$ cat config.mk
export PLATFORM = asap7
export DESIGN_NAME = fetch_controller
export DESIGN_NICKNAME = d
export VERILOG_FILES = /design/src/rtl/fetch_ctrl_pkg.sv /design/src/rtl/word_assembler.sv /design/src/rtl/fetch_controller.sv
export SDC_FILE = /design/constraint.sdc
export NUM_CORES = 1
export LEC_CHECK = 0
export BUFFER_PORTS_ARGS = -buffer_cell BUFx3_ASAP7_75t_R
export CORE_MARGIN = 1.2
export CORE_UTILIZATION = 40
export CORNER = TC
export CTS_CLUSTER_SIZE = 16
export DETAILED_ROUTE_END_ITERATION = 8
export PLACE_DENSITY = 0.7
export SLEW_MARGIN = 20
export SYNTH_ARGS = -nofsm -noshare
export SYNTH_HDL_FRONTEND = slang
export SYNTH_SLANG_ARGS = --single-unit
$ cat constraint.sdc
# times in ps, capacitances in fF
create_clock -name clk -period 330 [get_ports clk]
set_input_delay 16.5 -clock clk [delete_from_list [all_inputs] [get_ports clk]]
set_output_delay 16.5 -clock clk [all_outputs]
set_load 10 [all_outputs]
$ cat src/rtl/fetch_ctrl_pkg.sv
// Shared definitions for the fetch controller: host command bytes and FSM state encoding.
package fetch_ctrl_pkg;

  // Host command bytes (ASCII).
  localparam logic [7:0] CMD_LOAD = 8'h4C;  // 'L'
  localparam logic [7:0] CMD_RUN  = 8'h52;  // 'R'
  localparam logic [7:0] CMD_STEP = 8'h53;  // 'S'
  localparam logic [7:0] CMD_HALT = 8'h48;  // 'H'

  // Encoding is visible on o_state, so values are pinned explicitly.
  typedef enum logic [2:0] {
    StIdle    = 3'd0,
    StLdCount = 3'd1,
    StLdData  = 3'd2,
    StResetPc = 3'd3,
    StRun     = 3'd4,
    StStep    = 3'd5,
    StDone    = 3'd6
  } state_e;

endpackage

$ cat src/rtl/word_assembler.sv
// Packs a byte stream MSB-first into SIZE-bit words; pulses o_word_valid for one cycle
// after the byte that completes a word.
module word_assembler #(
  parameter int unsigned SIZE = 32
) (
  input  logic            clk,
  input  logic            rst,
  input  logic            i_clr,
  input  logic            i_byte_valid,
  input  logic [7:0]      i_byte,
  output logic            o_byte_last,
  output logic            o_word_valid,
  output logic [SIZE-1:0] o_word
);

  localparam int unsigned Bytes = SIZE / 8;
  localparam int unsigned CntW  = (Bytes > 1) ? $clog2(Bytes) : 1;
  localparam logic [CntW-1:0] LastCnt = CntW'(Bytes - 1);

  logic [CntW-1:0] cnt_q, cnt_d;
  logic [SIZE-1:0] word_q, word_d;
  logic            valid_q, valid_d;

  // Combinational look-ahead: the byte being offered right now completes a word.
  assign o_byte_last  = i_byte_valid && (cnt_q == LastCnt);
  assign o_word_valid = valid_q;
  assign o_word       = word_q;

  // Next-state: clear has priority over a byte; the counter wraps after the last byte.
  always_comb begin
    cnt_d   = cnt_q;
    word_d  = word_q;
    valid_d = 1'b0;
    if (i_clr) begin
      cnt_d  = '0;
      word_d = '0;
    end else if (i_byte_valid) begin
      word_d  = (word_q << 8) | SIZE'(i_byte);
      cnt_d   = (cnt_q == LastCnt) ? '0 : cnt_q + CntW'(1);
      valid_d = (cnt_q == LastCnt);
    end
  end

  // State registers.
  always_ff @(posedge clk or negedge rst) begin
    if (!rst) begin
      cnt_q   <= '0;
      word_q  <= '0;
      valid_q <= 1'b0;
    end else begin
      cnt_q   <= cnt_d;
      word_q  <= word_d;
      valid_q <= valid_d;
    end
  end

endmodule

$ cat src/rtl/fetch_controller.sv
// Host-facing sequencer for the instruction fetch stage: loads program words from a byte
// command stream and drives the fetch stage's stall / PC-reset to run, step or halt.
module fetch_controller
  import fetch_ctrl_pkg::*;
#(
  parameter  int unsigned SIZE            = 32,
  parameter  int unsigned MAX_INSTRUCTION = 9,
  localparam int unsigned ADDR_W          = $clog2(MAX_INSTRUCTION)
) (
  input  logic              clk,
  input  logic              rst,
  input  logic              i_cmd_valid,
  input  logic [7:0]        i_cmd_data,
  output logic              o_cmd_ready,
  input  logic [SIZE-1:0]   i_pc,
  output logic              o_imem_we,
  output logic [ADDR_W-1:0] o_imem_addr,
  output logic [SIZE-1:0]   o_imem_wdata,
  output logic              o_stall,
  output logic              o_fetch_rst,
  output logic [2:0]        o_state,
  output logic [ADDR_W:0]   o_loaded_count
);

  localparam int unsigned CntW = ADDR_W + 1;

  state_e            state_q, state_d;
  state_e            ret_q, ret_d;         // where RESET_PC goes next
  logic [CntW-1:0]   count_q, count_d;     // word count of the load in progress
  logic [ADDR_W-1:0] widx_q, widx_d;       // index of the word being assembled
  logic [CntW-1:0]   loaded_q, loaded_d;   // committed count of the last complete load
  logic              we_q, we_d;
  logic [ADDR_W-1:0] addr_q, addr_d;
  logic              fetch_rst_q, fetch_rst_d;
  logic              live_q;               // low until the first edge after reset release

  logic              accept;
  logic              asm_clr;
  logic              asm_valid;
  logic              asm_last;
  logic              asm_word_valid;
  logic [SIZE-1:0]   asm_word;
  logic [SIZE-1:0]   last_pc;
  logic              at_last;
  logic              count_ok;
  logic              last_word;

  assign accept    = i_cmd_valid && o_cmd_ready;
  assign asm_clr   = accept && (state_q == StLdCount);
  assign asm_valid = accept && (state_q == StLdData);

  word_assembler #(
    .SIZE (SIZE)
  ) u_word_assembler (
    .clk          (clk),
    .rst          (rst),
    .i_clr        (asm_clr),
    .i_byte_valid (asm_valid),
    .i_byte       (i_cmd_data),
    .o_byte_last  (asm_last),
    .o_word_valid (asm_word_valid),
    .o_word       (asm_word)
  );

  // RUN is only entered with a nonzero load, so last_pc never underflows there.
  assign last_pc   = SIZE'(loaded_q) - SIZE'(1);
  assign at_last   = !(i_pc < last_pc);
  assign count_ok  = (i_cmd_data != 8'd0) && (32'(i_cmd_data) <= MAX_INSTRUCTION);
  assign last_word = ({1'b0, widx_q} == (count_q - CntW'(1)));

  // Controller next-state logic and registered-output next values.
  always_comb begin
    state_d  = state_q;
    ret_d    = ret_q;
    count_d  = count_q;
    widx_d   = widx_q;
    loaded_d = loaded_q;
    we_d     = 1'b0;
    addr_d   = addr_q;
    case (state_q)
      StIdle, StDone: begin
        if (accept) begin
          case (i_cmd_data)
            CMD_LOAD: state_d = StLdCount;
            CMD_RUN: begin
              if (loaded_q != '0) begin
                state_d = StResetPc;
                ret_d   = StRun;
              end
            end
            CMD_STEP: begin
              if ((state_q == StIdle) && (loaded_q != '0)) state_d = StStep;
            end
            default: ;  // HALT is a no-op here; unknown codes are dropped
          endcase
        end
      end
      StLdCount: begin
        if (accept) begin
          if (count_ok) begin
            count_d = CntW'(i_cmd_data);
            widx_d  = '0;
            state_d = StLdData;
          end else begin
            state_d = StIdle;
          end
        end
      end
      StLdData: begin
        if (asm_last) begin
          we_d   = 1'b1;
          addr_d = widx_q;
          widx_d = widx_q + ADDR_W'(1);
          if (last_word) begin
            loaded_d = count_q;
            state_d  = StResetPc;
            ret_d    = StIdle;
          end
        end
      end
      StResetPc: state_d = ret_q;
      StRun: begin
        // Halt takes priority over reaching the last PC in the same cycle.
        if (accept && (i_cmd_data == CMD_HALT)) state_d = StIdle;
        else if (at_last)                       state_d = StDone;
      end
      StStep:  state_d = StIdle;
      default: state_d = StIdle;
    endcase
  end

  // The fetch reset is high exactly for the cycle spent in RESET_PC.
  assign fetch_rst_d = (state_d == StResetPc);

  // State and registered outputs.
  always_ff @(posedge clk or negedge rst) begin
    if (!rst) begin
      state_q     <= StIdle;
      ret_q       <= StIdle;
      count_q     <= '0;
      widx_q      <= '0;
      loaded_q    <= '0;
      we_q        <= 1'b0;
      addr_q      <= '0;
      fetch_rst_q <= 1'b1;
      live_q      <= 1'b0;
    end else begin
      state_q     <= state_d;
      ret_q       <= ret_d;
      count_q     <= count_d;
      widx_q      <= widx_d;
      loaded_q    <= loaded_d;
      we_q        <= we_d;
      addr_q      <= addr_d;
      fetch_rst_q <= fetch_rst_d;
      live_q      <= 1'b1;
    end
  end

  // we_q and the assembler's pulse coincide; we_q is the one tied to the FSM.
  logic unused_word_valid;
  assign unused_word_valid = asm_word_valid;

  assign o_cmd_ready    = live_q && (state_q != StResetPc) && (state_q != StStep);
  assign o_stall        = (state_q == StRun) ? at_last : (state_q != StStep);
  assign o_imem_we      = we_q;
  assign o_imem_addr    = addr_q;
  assign o_imem_wdata   = asm_word;
  assign o_fetch_rst    = fetch_rst_q;
  assign o_state        = state_q;
  assign o_loaded_count = loaded_q;

endmodule
==> results of run 1 <==
power groups by stage:
stage | clock (W) | combinational, W | sequential (W)
2_1_floorplan | 0 | 0.000259 | 0.000272
3_3_place_gp | 0 | 0.000349 | 0.000276
3_5_place_dp | 0 | 0.000350 | 0.000277
4_1_cts | 0.000182 | 0.000357 | 0.000272
5_1_grt | 0.000190 | 0.000369 | 0.000275
6_report | 0.000180 | 0.000355 | 0.000272
repair_timing:
action,CTS,global route
pin swaps,0,3
gates resized for setup,2,1
hold buffers,21,1
gates cloned,0,0
setup buffers,1,0
endpoints found under the hold margin,56,1
endpoints found under the setup margin,1,1
layout make-up:
type | count | area, um^2
fillers | 606 | 49.5
flip-flops and latches | 59 | 22.4
multi-input cells | 180 | 19.8
repair buffers | 127 | 11.0
inverters | 59 | 2.64
tie cells | 60 | 2.62
well taps | 78 | 2.27
clock buffers | 13 | 1.74
clock inverters | 2 | 0.160
metal layers:
layer	global-route usage, %	vias to the layer above	wire length, um	share of wire, %
M7	0	-	0	0
M5	2.57	0	38	3.6
M6	0	0	0	0
M4	3.04	48	99	9.5
M2	16.3	2059	412	39
M3	14.2	214	496	47
M1	-	1397	-	-
flip-flops by register name, indices dropped and copies added (netlist names):
signal and count:
u_word_assembler.o_word 32, count_q 5, o_loaded_count 5, o_imem_addr 4, widx_q 4, o_state 3
u_word_assembler.cnt_q 2, live_q 1, o_fetch_rst 1, o_imem_we 1, ret_q 1
kinds of logic (layout without fill, tap and decap cells):
kind of cell | Yosys count | after routing | share of synthesized area (%)
AO/OA/AOI/OAI | 84 | 84 | 22.3
flip-flops | 59 | 59 | 48.7
AND/OR/NAND/NOR | 88 | 88 | 18.1
adder cells (fa/ha/maj) | 1 | 1 | 0.286
XOR/XNOR | 7 | 7 | 2.45
other | 1 | 60 | 0.0953
buffers and inverters | 72 | 201 | 8.07
critical path: stages, from the launching register on:
cell,delay (ps)
DFFASRHQNx1,77
OR2x2,31
OA211x2,31
AO221x1,33
AO221x1,30
OA211x2,33
AO21x1,24
BUFx6f,24
how the worst max path moves through the flow:
stage                                     to  depth (start not counted)
6_report                             o_stall                          7
5_1_grt                              o_stall                          7
4_1_cts                              o_stall                          7
3_5_place_dp                         o_stall                          7
3_3_place_gp                         o_stall                          7
2_1_floorplan  o_loaded_count[3]$_DFFE_PN0P_                          8
stage by stage:
step	total power, W	setup slack, ps	area, um^2
after floorplan	0.000532	-23.0	48.5
after global placement	0.000624	32.3	58.9
after detailed placement	0.000627	29.6	58.9
after CTS	0.000811	-33.8	62.5
after global routing	0.000834	-41.1	62.6
final	0.000808	-32.7	62.6
cells in the final DEF (no fill, tap or decap), drive strengths merged, types with 5 or more instances in the layout:
cell	n
OAI21	8
TIEHI	60
AND4	10
INV	61
DFFASRHQN	59
OAI22	29
AND2	7
AND3	12
OA21	19
NAND2	25
OR5	5
XNOR2	6
OR4	14
OR3	5
BUF	140
AO21	14
==> results.md, run 1 <==
- Gr usage total: under 10%
- Share of layout cells above drive strength 1: a little under two fifths
- Most common cell in the netlist: DFFASRHQNx1
- Max cap viols: 0
- WP data required: ~310 ps
- Violated checks: negative setup slack
- First-pass detailed-route iteration total: 4
- Power Density: roughly 13000 nW/um^2
- Final min period: 363 ps
- Async SR Flop Fraction: 100%
- Util after Layout: between 50% and 60%
- Routed WL: about 1.0 mm
- Avg Inst Size Synth: 0.147 um^2
- Int Power: 0.000463 W
- Die width: about 13 um
- Depth of the most critical reg-to-reg path: 6
- Synth area leader: DFFASRHQNx1
- Clock sink total: just under 60
- Post-synth top cells: DFFASRHQNx1 (59), INVx1 (56), OAI22x1 (29)
- Reg2reg setup slack: 26 ps
- Final worst path period share: 110%
- Slack of the critical path: -32.7 ps
- Synth cell types: 32
- Placed insts: 540
- Slew @ Worst Pin: 203 ps
- P_leak: 48.4 nW
- Worst-path fanout max: 5
- CP endpoint kind: output port
- DR DRC count: 0
- Sequential fraction of the synthesis area: between 40% and 50%
- Full die area: 172 um^2
- Unrepaired setup endpoints after global routing: yes
- CTS root buffer: BUFx4
- Worst-case hold path end point: u_word_assembler.o_word[5]$_DFFE_PN0P_
- GR Overflow Total: 0
- Critical path type: register to output port
- Ant diodes: 0
- Detailed Place HPWL: roughly 750 um
- Core area: between 100 and 150 um^2
- Placer Congestion: 0.555
- Fmax achieved: roughly 2800 MHz
- Clock skew: 4.74 ps
- Via Count: about 3700
- Mapped Area: 45.9 um^2
- Initial Util: between 40% and 50%
- Mapped Cells: about 310
- Synth Register Bits: 59
- HP Start: i_cmd_data[5]
- Pins Over Slew Limit: 0
- Reg2reg end: widx_q[1]$_DFFE_PN0P_
- Vias in the first global route: roughly 3500
- CTS max path bufs: 2
- Setup crit start: o_loaded_count[2]$_DFFE_PN0P_
- VDD IR max: 6.30 mV
- Final Non-Filler Cells: between 500 and 600
- Buffers on Ports: 90
- Maximum number of pins on one net before global-route repair: between 40 and 50
- Area grow syn2layout: 36.3%
- P_sw: between 0.0003 and 0.0004 W
- Flop pwr share: 33.7%
- Vias/cell: between 6 and 7
- Area share of the largest cell type after synthesis: around half
- Drt wl/cell: roughly 1.8 um
- Final Hold Fails: 0
- First-pass GRT wire length: roughly 1.7 mm
- Worst-path clk slew: about 22 ps
- Initial DRC count: between 80 and 90
- I/O pin cnt: 91
- Kind of launch point of the worst setup path: register
- Dominant synthesized flop cell: DFFASRHQNx1
- FP Rows: 39
- Hold Slack: between 10 and 15 ps
- Sw Ratio: between 40% and 50%
- H-tree depth: 3
- Final nets: 539
- Final setup fails: 1
- CTS tree: built
- Die height: ~13 um
- Inserted Clock Buffers: 9
- Ranking of synthesized cells by area: DFFASRHQNx1 (49%), OAI22x1 (9.2%), INVx1 (5.3%), NAND2x1 (4.8%), OA21x2 (4.2%)
- Antenna-violating nets left: 0
- Part of the power in the clock network: 22.3%
- Combinational share of power: roughly 44%
- Max-slew headroom: about 36%
- Setup TNS: -32.7 ps
- CP arrival: around 350 ps
- Worst Hold Depth: 4
- Hold Crit Class: input pin to register
- YS warnings: 1
- Worst-Skew Late Latency: a little over 60 ps
- Reg2reg start: o_state[0]$_DFF_PN0_
- Status: finished, violations left
Note: power is estimated with default switching activity, not from simulation.
==> run 2, diff against run 1 <==
ABC_AREA = 1   (was not set)
PLACE_DENSITY = 0.69   (was 0.7)
==> results.md, run 2 <==
- Core area: 130 um^2 (+16%)
- Most common cell in the netlist: INVx1
- Sequential fraction of the synthesis area: 42.1% (-6.6 points)
- Worst path slowest cell: DFFASRHQNx1
- Crit path cell chain: BUFx6f -> NAND3x2 -> XOR2x2 -> NOR2x1 -> AOI21x1 -> OAI21x1 -> NAND2x1 -> OAI21x1 -> BUFx6f
- Max-slew headroom: 39.8% (+3.3 points)
- Placer Congestion: 0.574 (+3.3%)
- First-pass detailed-route iteration total: 3 (-1)
- Critical path type: register to output port
- Area of placed instances: 65.7 um^2 (+12%)
- First-pass GRT wire length: 1.82 mm (+7.8%)
- Hold Crit Class: input pin to register
- XOR/XNOR Fraction of Synth Area: 2.42% (-0.029 points)
- Detailed Place HPWL: 870 um (+16%)
- Async SR Flop Fraction: 100% (unchanged)
- Commonest non-fill, non-tap cell in the layout: BUFx3
- Synth area leader: DFFASRHQNx1
- Buffers on Ports: 90 (unchanged)
- Final setup fails: 0 (-1)
- Clock skew: 3.53 ps (-1.21 ps)
- Clock sink total: 59 (unchanged)
- Slack of the critical path: 3.36 ps (+36.0 ps)
- Ranking of synthesized cells by area: DFFASRHQNx1 (42%), NOR2x1 (9.7%), NAND2x1 (8.9%), AO32x1 (7.3%), INVx1 (5.9%)
- Kind of launch point of the worst setup path: register
- VDD IR max: 5.56 mV (-12%)
- Largest family of logic cells by synthesized area: simple AND/OR/NAND/NOR gates
- DR DRC count: 0 (unchanged)
- Worst-Skew Late Latency: 61 ps (about the same)
- Final Hold Fails: 0 (unchanged)
- Gr usage total: 7.20% (-0.17 points)
- CP arrival: 310 ps (-36 ps)
- Unrepaired setup endpoints after global routing: yes
- Hold Slack: 1.49 ps (-10.1 ps)
- Die height: 13.9 um (+6.2%)
- CP endpoint kind: output port
- Ant diodes: 0 (unchanged)
- Avg Inst Size Synth: 0.133 um^2 (-9.8%)
- Area grow syn2layout: 31.5%
- WP data required: 314 ps (about the same)
- M4 Wirelength: 104 um (+5.1%)
- Largest stage delay, worst path: 67 ps (-10 ps)
- Drt wl/cell: 1.67 um (-7.7%)
- YS warnings: 1 (unchanged)
- Status: finished clean
- Final min period: 327 ps (-36.0 ps)
- Post-synth top cells: INVx1 (71), DFFASRHQNx1 (59), NOR2x1 (59)
- Initial Util: 40.9% (-0.082 points)
- Pins Over Slew Limit: 0 (unchanged)
- Final nets: 622 (+15%)
- Die width: 13.9 um (+6.2%)
- DRT M2 WL: 392 um (-4.9%)
- Synth Register Bits: 59 (unchanged)
- Util after Layout: 53.8% (-2.1 points)
- Dominant synthesized flop cell: DFFASRHQNx1
- FP Rows: 42 (+7.7%)
- Final Non-Filler Cells: 668 (+16%)
- Routed WL: 1.12 mm (+6.7%)
- Antenna-violating nets left: 0 (unchanged)
- Initial DRC count: 80 (-3.6%)
- Vias/cell: 6.18 (-4.0%)
- H-tree depth: 3 (unchanged)
- Vias in the first global route: 3996 (+13%)
- Final worst path period share: 99.0% (-11 points)
- Mapped Cells: 400 (+28%)
- Worst-path clk slew: 20 ps (-2 ps)
- GR Overflow Total: 0 (unchanged)
- Full die area: 194 um^2 (+13%)
- P_leak: 53.8 nW (+11%)
- Worst-path fanout max: 6 (+1)
- Compound-gate portion of the synthesized area: 18.4% (-3.9 points)
- Via Count: 4126 (+11%)
- Place WS: 19.4 ps (-10.1 ps)
- Area share of the largest cell type after synthesis: 42.1% (-6.6 points)
- WL M3: 567 um (+14%)
- CTS root buffer: BUFx4
- Max reg flops: 32 (unchanged)
- Max cap viols: 0 (unchanged)
- Power Density: 14700 nW/um^2 (+14%)
- CTS tree: built
- Placed insts: 628 (+16%)
- I/O pin cnt: 91 (unchanged)
- Maximum number of pins on one net before global-route repair: 57 (+30%)
- Simple-gate area share of the yosys netlist: 27.5% (+9.5 points)
- CTS max path bufs: 2 (unchanged)
- Adder-cell share of the synthesized area: 0% (-0.29 points)
- Inserted Clock Buffers: 9 (unchanged)
- Synth cell types: 32 (unchanged)
- Leading cell types in the layout, fill and taps excluded: BUFx3 (104), INVx1 (68), TIEHIx1 (60), NOR2x1 (59), DFFASRHQNx1 (59)
- Fmax achieved: 3060 MHz (+11%)
- Slew @ Worst Pin: 193 ps (-10.5 ps)
- Share of layout cells above drive strength 1: 31.2% (-6.4 points)
- Fin area: 69.8 um^2 (+12%)
- Mapped Area: 53.1 um^2 (+16%)
[run 2: path summary, 6_finish.rpt]
| kind | from | end | slack (ps) | cells past startpoint |
|---|---|---|---|---|
| max in group asynchronous | rst | o_fetch_rst$_DFF_PN1_ | 230 | 3 |
| worst max register to register | o_state[1]$_DFF_PN0_ | o_state[2]$_DFF_PN0_ | 20 | 11 |
| worst min register to register | ret_q[2]$_DFFE_PN0P_ | ret_q[2]$_DFFE_PN0P_ | 59 | 1 |
| min in group asynchronous | rst | u_word_assembler.o_word[24]$_DFFE_PN0P_ | 4 | 3 |
| worst max-delay path | o_loaded_count[1]$_DFFE_PN0P_ | o_stall | 3 | 9 |
| worst min-delay path | i_pc[4] | o_state[1]$_DFF_PN0_ | 1 | 5 |
[run 2: area by class of cell]
type,instances,area (um^2)
Tie cell,60,2.62
Clock inverter,3,0.219
Timing Repair Buffer,126,11.0
Clock buffer,13,1.57
Sequential cell,59,22.4
Inverter,76,3.60
Multi-Input combinational cell,247,26.0
Fill cell,697,60.0
Tap cell,84,2.45
[run 2: per-layer routing]
| layer | part of all wire, % | track usage [%] |
|---|---|---|
| M2 | 35 | 15.1 |
| M3 | 51 | 14.4 |
| M4 | 9.3 | 3.29 |
| M5 | 4.7 | 2.48 |
| M6 | 0 | 0 |
| M7 | 0 | 0 |
[run 2: kinds of logic (layout without fill, tap and decap cells)]
family / count (synthesis) / count (layout)
AND/OR/NAND/NOR: 152 / 152
buffers and inverters: 93 / 218
AO/OA/AOI/OAI: 87 / 87
flip-flops: 59 / 59
XOR/XNOR: 8 / 8
other: 1 / 60
[run 2: per-stage QoR]
stage | setup TNS (ps) | total power, W
after floorplan | -284 | 0.000730
after global placement | 0 | 0.000857
after detailed placement | 0 | 0.000863
after CTS | 0 | 0.00103
after global routing | -8.32 | 0.00106
final | 0 | 0.00103
[run 2: where the power goes]
| part | total [W] | leakage, nW | switching [W] | internal, W |
|---|---|---|---|---|
| clock | 0.000168 | 2.23 | 0.0000774 | 0.0000905 |
| combinational | 0.000549 | 41.8 | 0.000374 | 0.000175 |
| sequential | 0.000309 | 9.75 | 0.0000331 | 0.000276 |
| total | 0.00103 | 53.8 | 0.000485 | 0.000541 |
[run 2: what timing repair did]
item,CTS,global route
pin swaps,1,3
setup endpoints to repair,1,1
setup buffers,5,1
hold buffers,17,1
gates resized for setup,5,5
endpoints found under the hold margin,68,1
[run 2: worst max-delay path, delay by kind of cell (launching register included)]
kind,cells,cell delay (ps)
and+or+nand+nor,3,41
DFF,1,67
buffers and inverters,2,52
AOI/OAI and AO/OA,3,48
xor gates and xnor gates,1,37
==> run 3, diff against run 2 <==
PLACE_DENSITY = 0.65   (was 0.69)
==> results.md, run 3 (same netlist as run 2, synthesis figures left out) <==
- CP arrival: 311 ps (about the same)
- H-tree depth: 3 (unchanged)
- DR DRC count: 0 (unchanged)
- P_leak: 54.3 nW (+0.98%)
- Clock skew: 3.62 ps (+0.0913 ps)
- Final setup fails: 0 (unchanged)
- Slew @ Worst Pin: 196 ps (+2.78 ps)
- CTS max path bufs: 2 (unchanged)
- Die height: 13.9 um (unchanged)
- Placer Congestion: 0.538 (-6.3%)
- Via Count: 4017 (-2.6%)
- Buffers on Ports: 90 (unchanged)
- Critical path type: register to output port
- Power Density: 14500 nW/um^2 (-1.4%)
- FP Rows: 42 (unchanged)
- Clock sink total: 59 (unchanged)
- Worst-path clk slew: 22 ps (+2 ps)
- Maximum number of pins on one net before global-route repair: 56 (-1.8%)
- Final worst path period share: 99.2% (+0.17 points)
- Unrepaired setup endpoints after global routing: yes
- Full die area: 194 um^2 (unchanged)
- Initial Util: 40.9% (unchanged)
- Hold Crit Class: input pin to register
- Vias/cell: 5.98 (-3.2%)
- WP data required: 314 ps (about the same)
- Worst-path fanout max: 6 (unchanged)
- Setup TNS: 0 ps (unchanged)
- Core area: 130 um^2 (unchanged)
- Die width: 13.9 um (unchanged)
- Final min period: 327 ps (+0.573 ps)
- Commonest non-fill, non-tap cell in the layout: BUFx3
- FF+latch area: 22.4 um^2 (unchanged)
- Leading cell types in the layout, fill and taps excluded: BUFx3 (106), INVx1 (69), TIEHIx1 (60), NOR2x1 (59), DFFASRHQNx1 (59)
- First-pass GRT wire length: 1.79 mm (-1.5%)
- Number of fillers in the final layout: 684 (-1.9%)
- Final nets: 626 (+0.64%)
- Place WS: 17.9 ps (-1.52 ps)
- Inserted Clock Buffers: 9 (unchanged)
- Hold Slack: 4.93 ps (+3.44 ps)
- Ant diodes: 0 (unchanged)
- Gr usage total: 7.04% (-0.16 points)
- Vias in the first global route: 4026 (+0.75%)
- Drt wl/cell: 1.64 um (-2.1%)
- Fmax achieved: 3060 MHz (-0.18%)
- Area of placed instances: 65.6 um^2 (-0.13%)
- Max reg flops: 32 (unchanged)
- Final Non-Filler Cells: 672 (+0.60%)
- First-pass detailed-route iteration total: 2 (-1)
- I/O pin cnt: 91 (unchanged)
- CP endpoint kind: output port
- Pins Over Slew Limit: 0 (unchanged)
- Slack of the critical path: 2.79 ps (-0.573 ps)
- Initial DRC count: 78 (-2.5%)
- Max cap viols: 0 (unchanged)
- Share of layout cells above drive strength 1: 31.5% (+0.30 points)
- CTS tree: built
- Max-slew headroom: 38.9% (-0.87 points)
- CTS root buffer: BUFx4
- Multi-input gate area: 26.0 um^2 (unchanged)
- Detailed Place HPWL: 857 um (-1.4%)
- GR Overflow Total: 0 (unchanged)
- Fin area: 70.0 um^2 (+0.36%)
- Area grow syn2layout: 31.9%
- Worst-Skew Late Latency: 62 ps (about the same)
- Routed WL: 1.10 mm (-1.5%)
- Status: finished clean
- Placed insts: 627 (-0.16%)
- Final Hold Fails: 0 (unchanged)
- Antenna-violating nets left: 0 (unchanged)
- Kind of launch point of the worst setup path: register
- VDD IR max: 5.53 mV (-0.49%)
[run 3: cell types whose count changed in the layout (fill, tap and decap cells not counted), sizes merged]
cell	change
INV	+3
BUF	+1
[run 3: cell type report]
type / count / share of cell area, %
multi-input cells: 247 / 37.1
flip-flops and latches: 59 / 31.9
repair buffers: 130 / 16.2
inverters: 76 / 5.12
tie cells: 60 / 3.75
well taps: 84 / 3.50
clock buffers: 10 / 1.60
clock inverters: 6 / 0.833
[run 3: worst paths after layout]
check | depth (start not counted) | to | from | slack [ps]
worst max-delay path | 9 | o_stall | o_loaded_count[1]$_DFFE_PN0P_ | 3
worst min-delay path | 3 | o_imem_we$_DFF_PN0_ | i_cmd_valid | 5
worst max register to register | 11 | o_state[2]$_DFF_PN0_ | o_state[1]$_DFF_PN0_ | 19
worst min register to register | 1 | o_imem_addr[0]$_DFFE_PN0P_ | o_imem_addr[0]$_DFFE_PN0P_ | 58
max in group asynchronous | 3 | o_fetch_rst$_DFF_PN1_ | rst | 222
min in group asynchronous | 3 | u_word_assembler.o_word[26]$_DFFE_PN0P_ | rst | 6
[run 3: per-layer routing]
layer	up-vias	GRT usage [%]	wire length, um
M1	1605	-	-
M2	2157	15.2	412
M3	196	13.7	534
M4	59	2.74	93
M5	0	2.86	59
M6	0	0	0
M7	-	0	0
[run 3: worst max-delay path, stage by stage, from the launching register on]
cell and delay, ps:
DFFASRHQNx1 68, BUFx6f 27, NAND3x2 11, XOR2x2 38, NOR2x1 13, AOI21x1 17
OAI21x1 17, NAND2x1 17, OAI21x1 13, BUFx6f 25
[run 3: metrics by stage]
stage	utilization, %	power, W
final	54.0	0.00102
after global routing	54.0	0.00105
after CTS	53.7	0.00102
after detailed placement	50.5	0.000860
after global placement	50.5	0.000856
after floorplan	-	0.000730
[run 3: power by group]
group,internal [W],leakage (nW),switching (W)
Sequential,0.000276,9.75,0.0000320
Combinational,0.000174,42.5,0.000373
Clock,0.0000721,2.10,0.0000887
[run 3: timing repair]
item                                   4_1_cts  5_1_grt
hold buffers                                20        0
endpoints found under the hold margin       69        0
setup endpoints to repair                    1        1
gates resized for setup                      6        2
pin swaps                                    1        4
setup buffers                                6        3
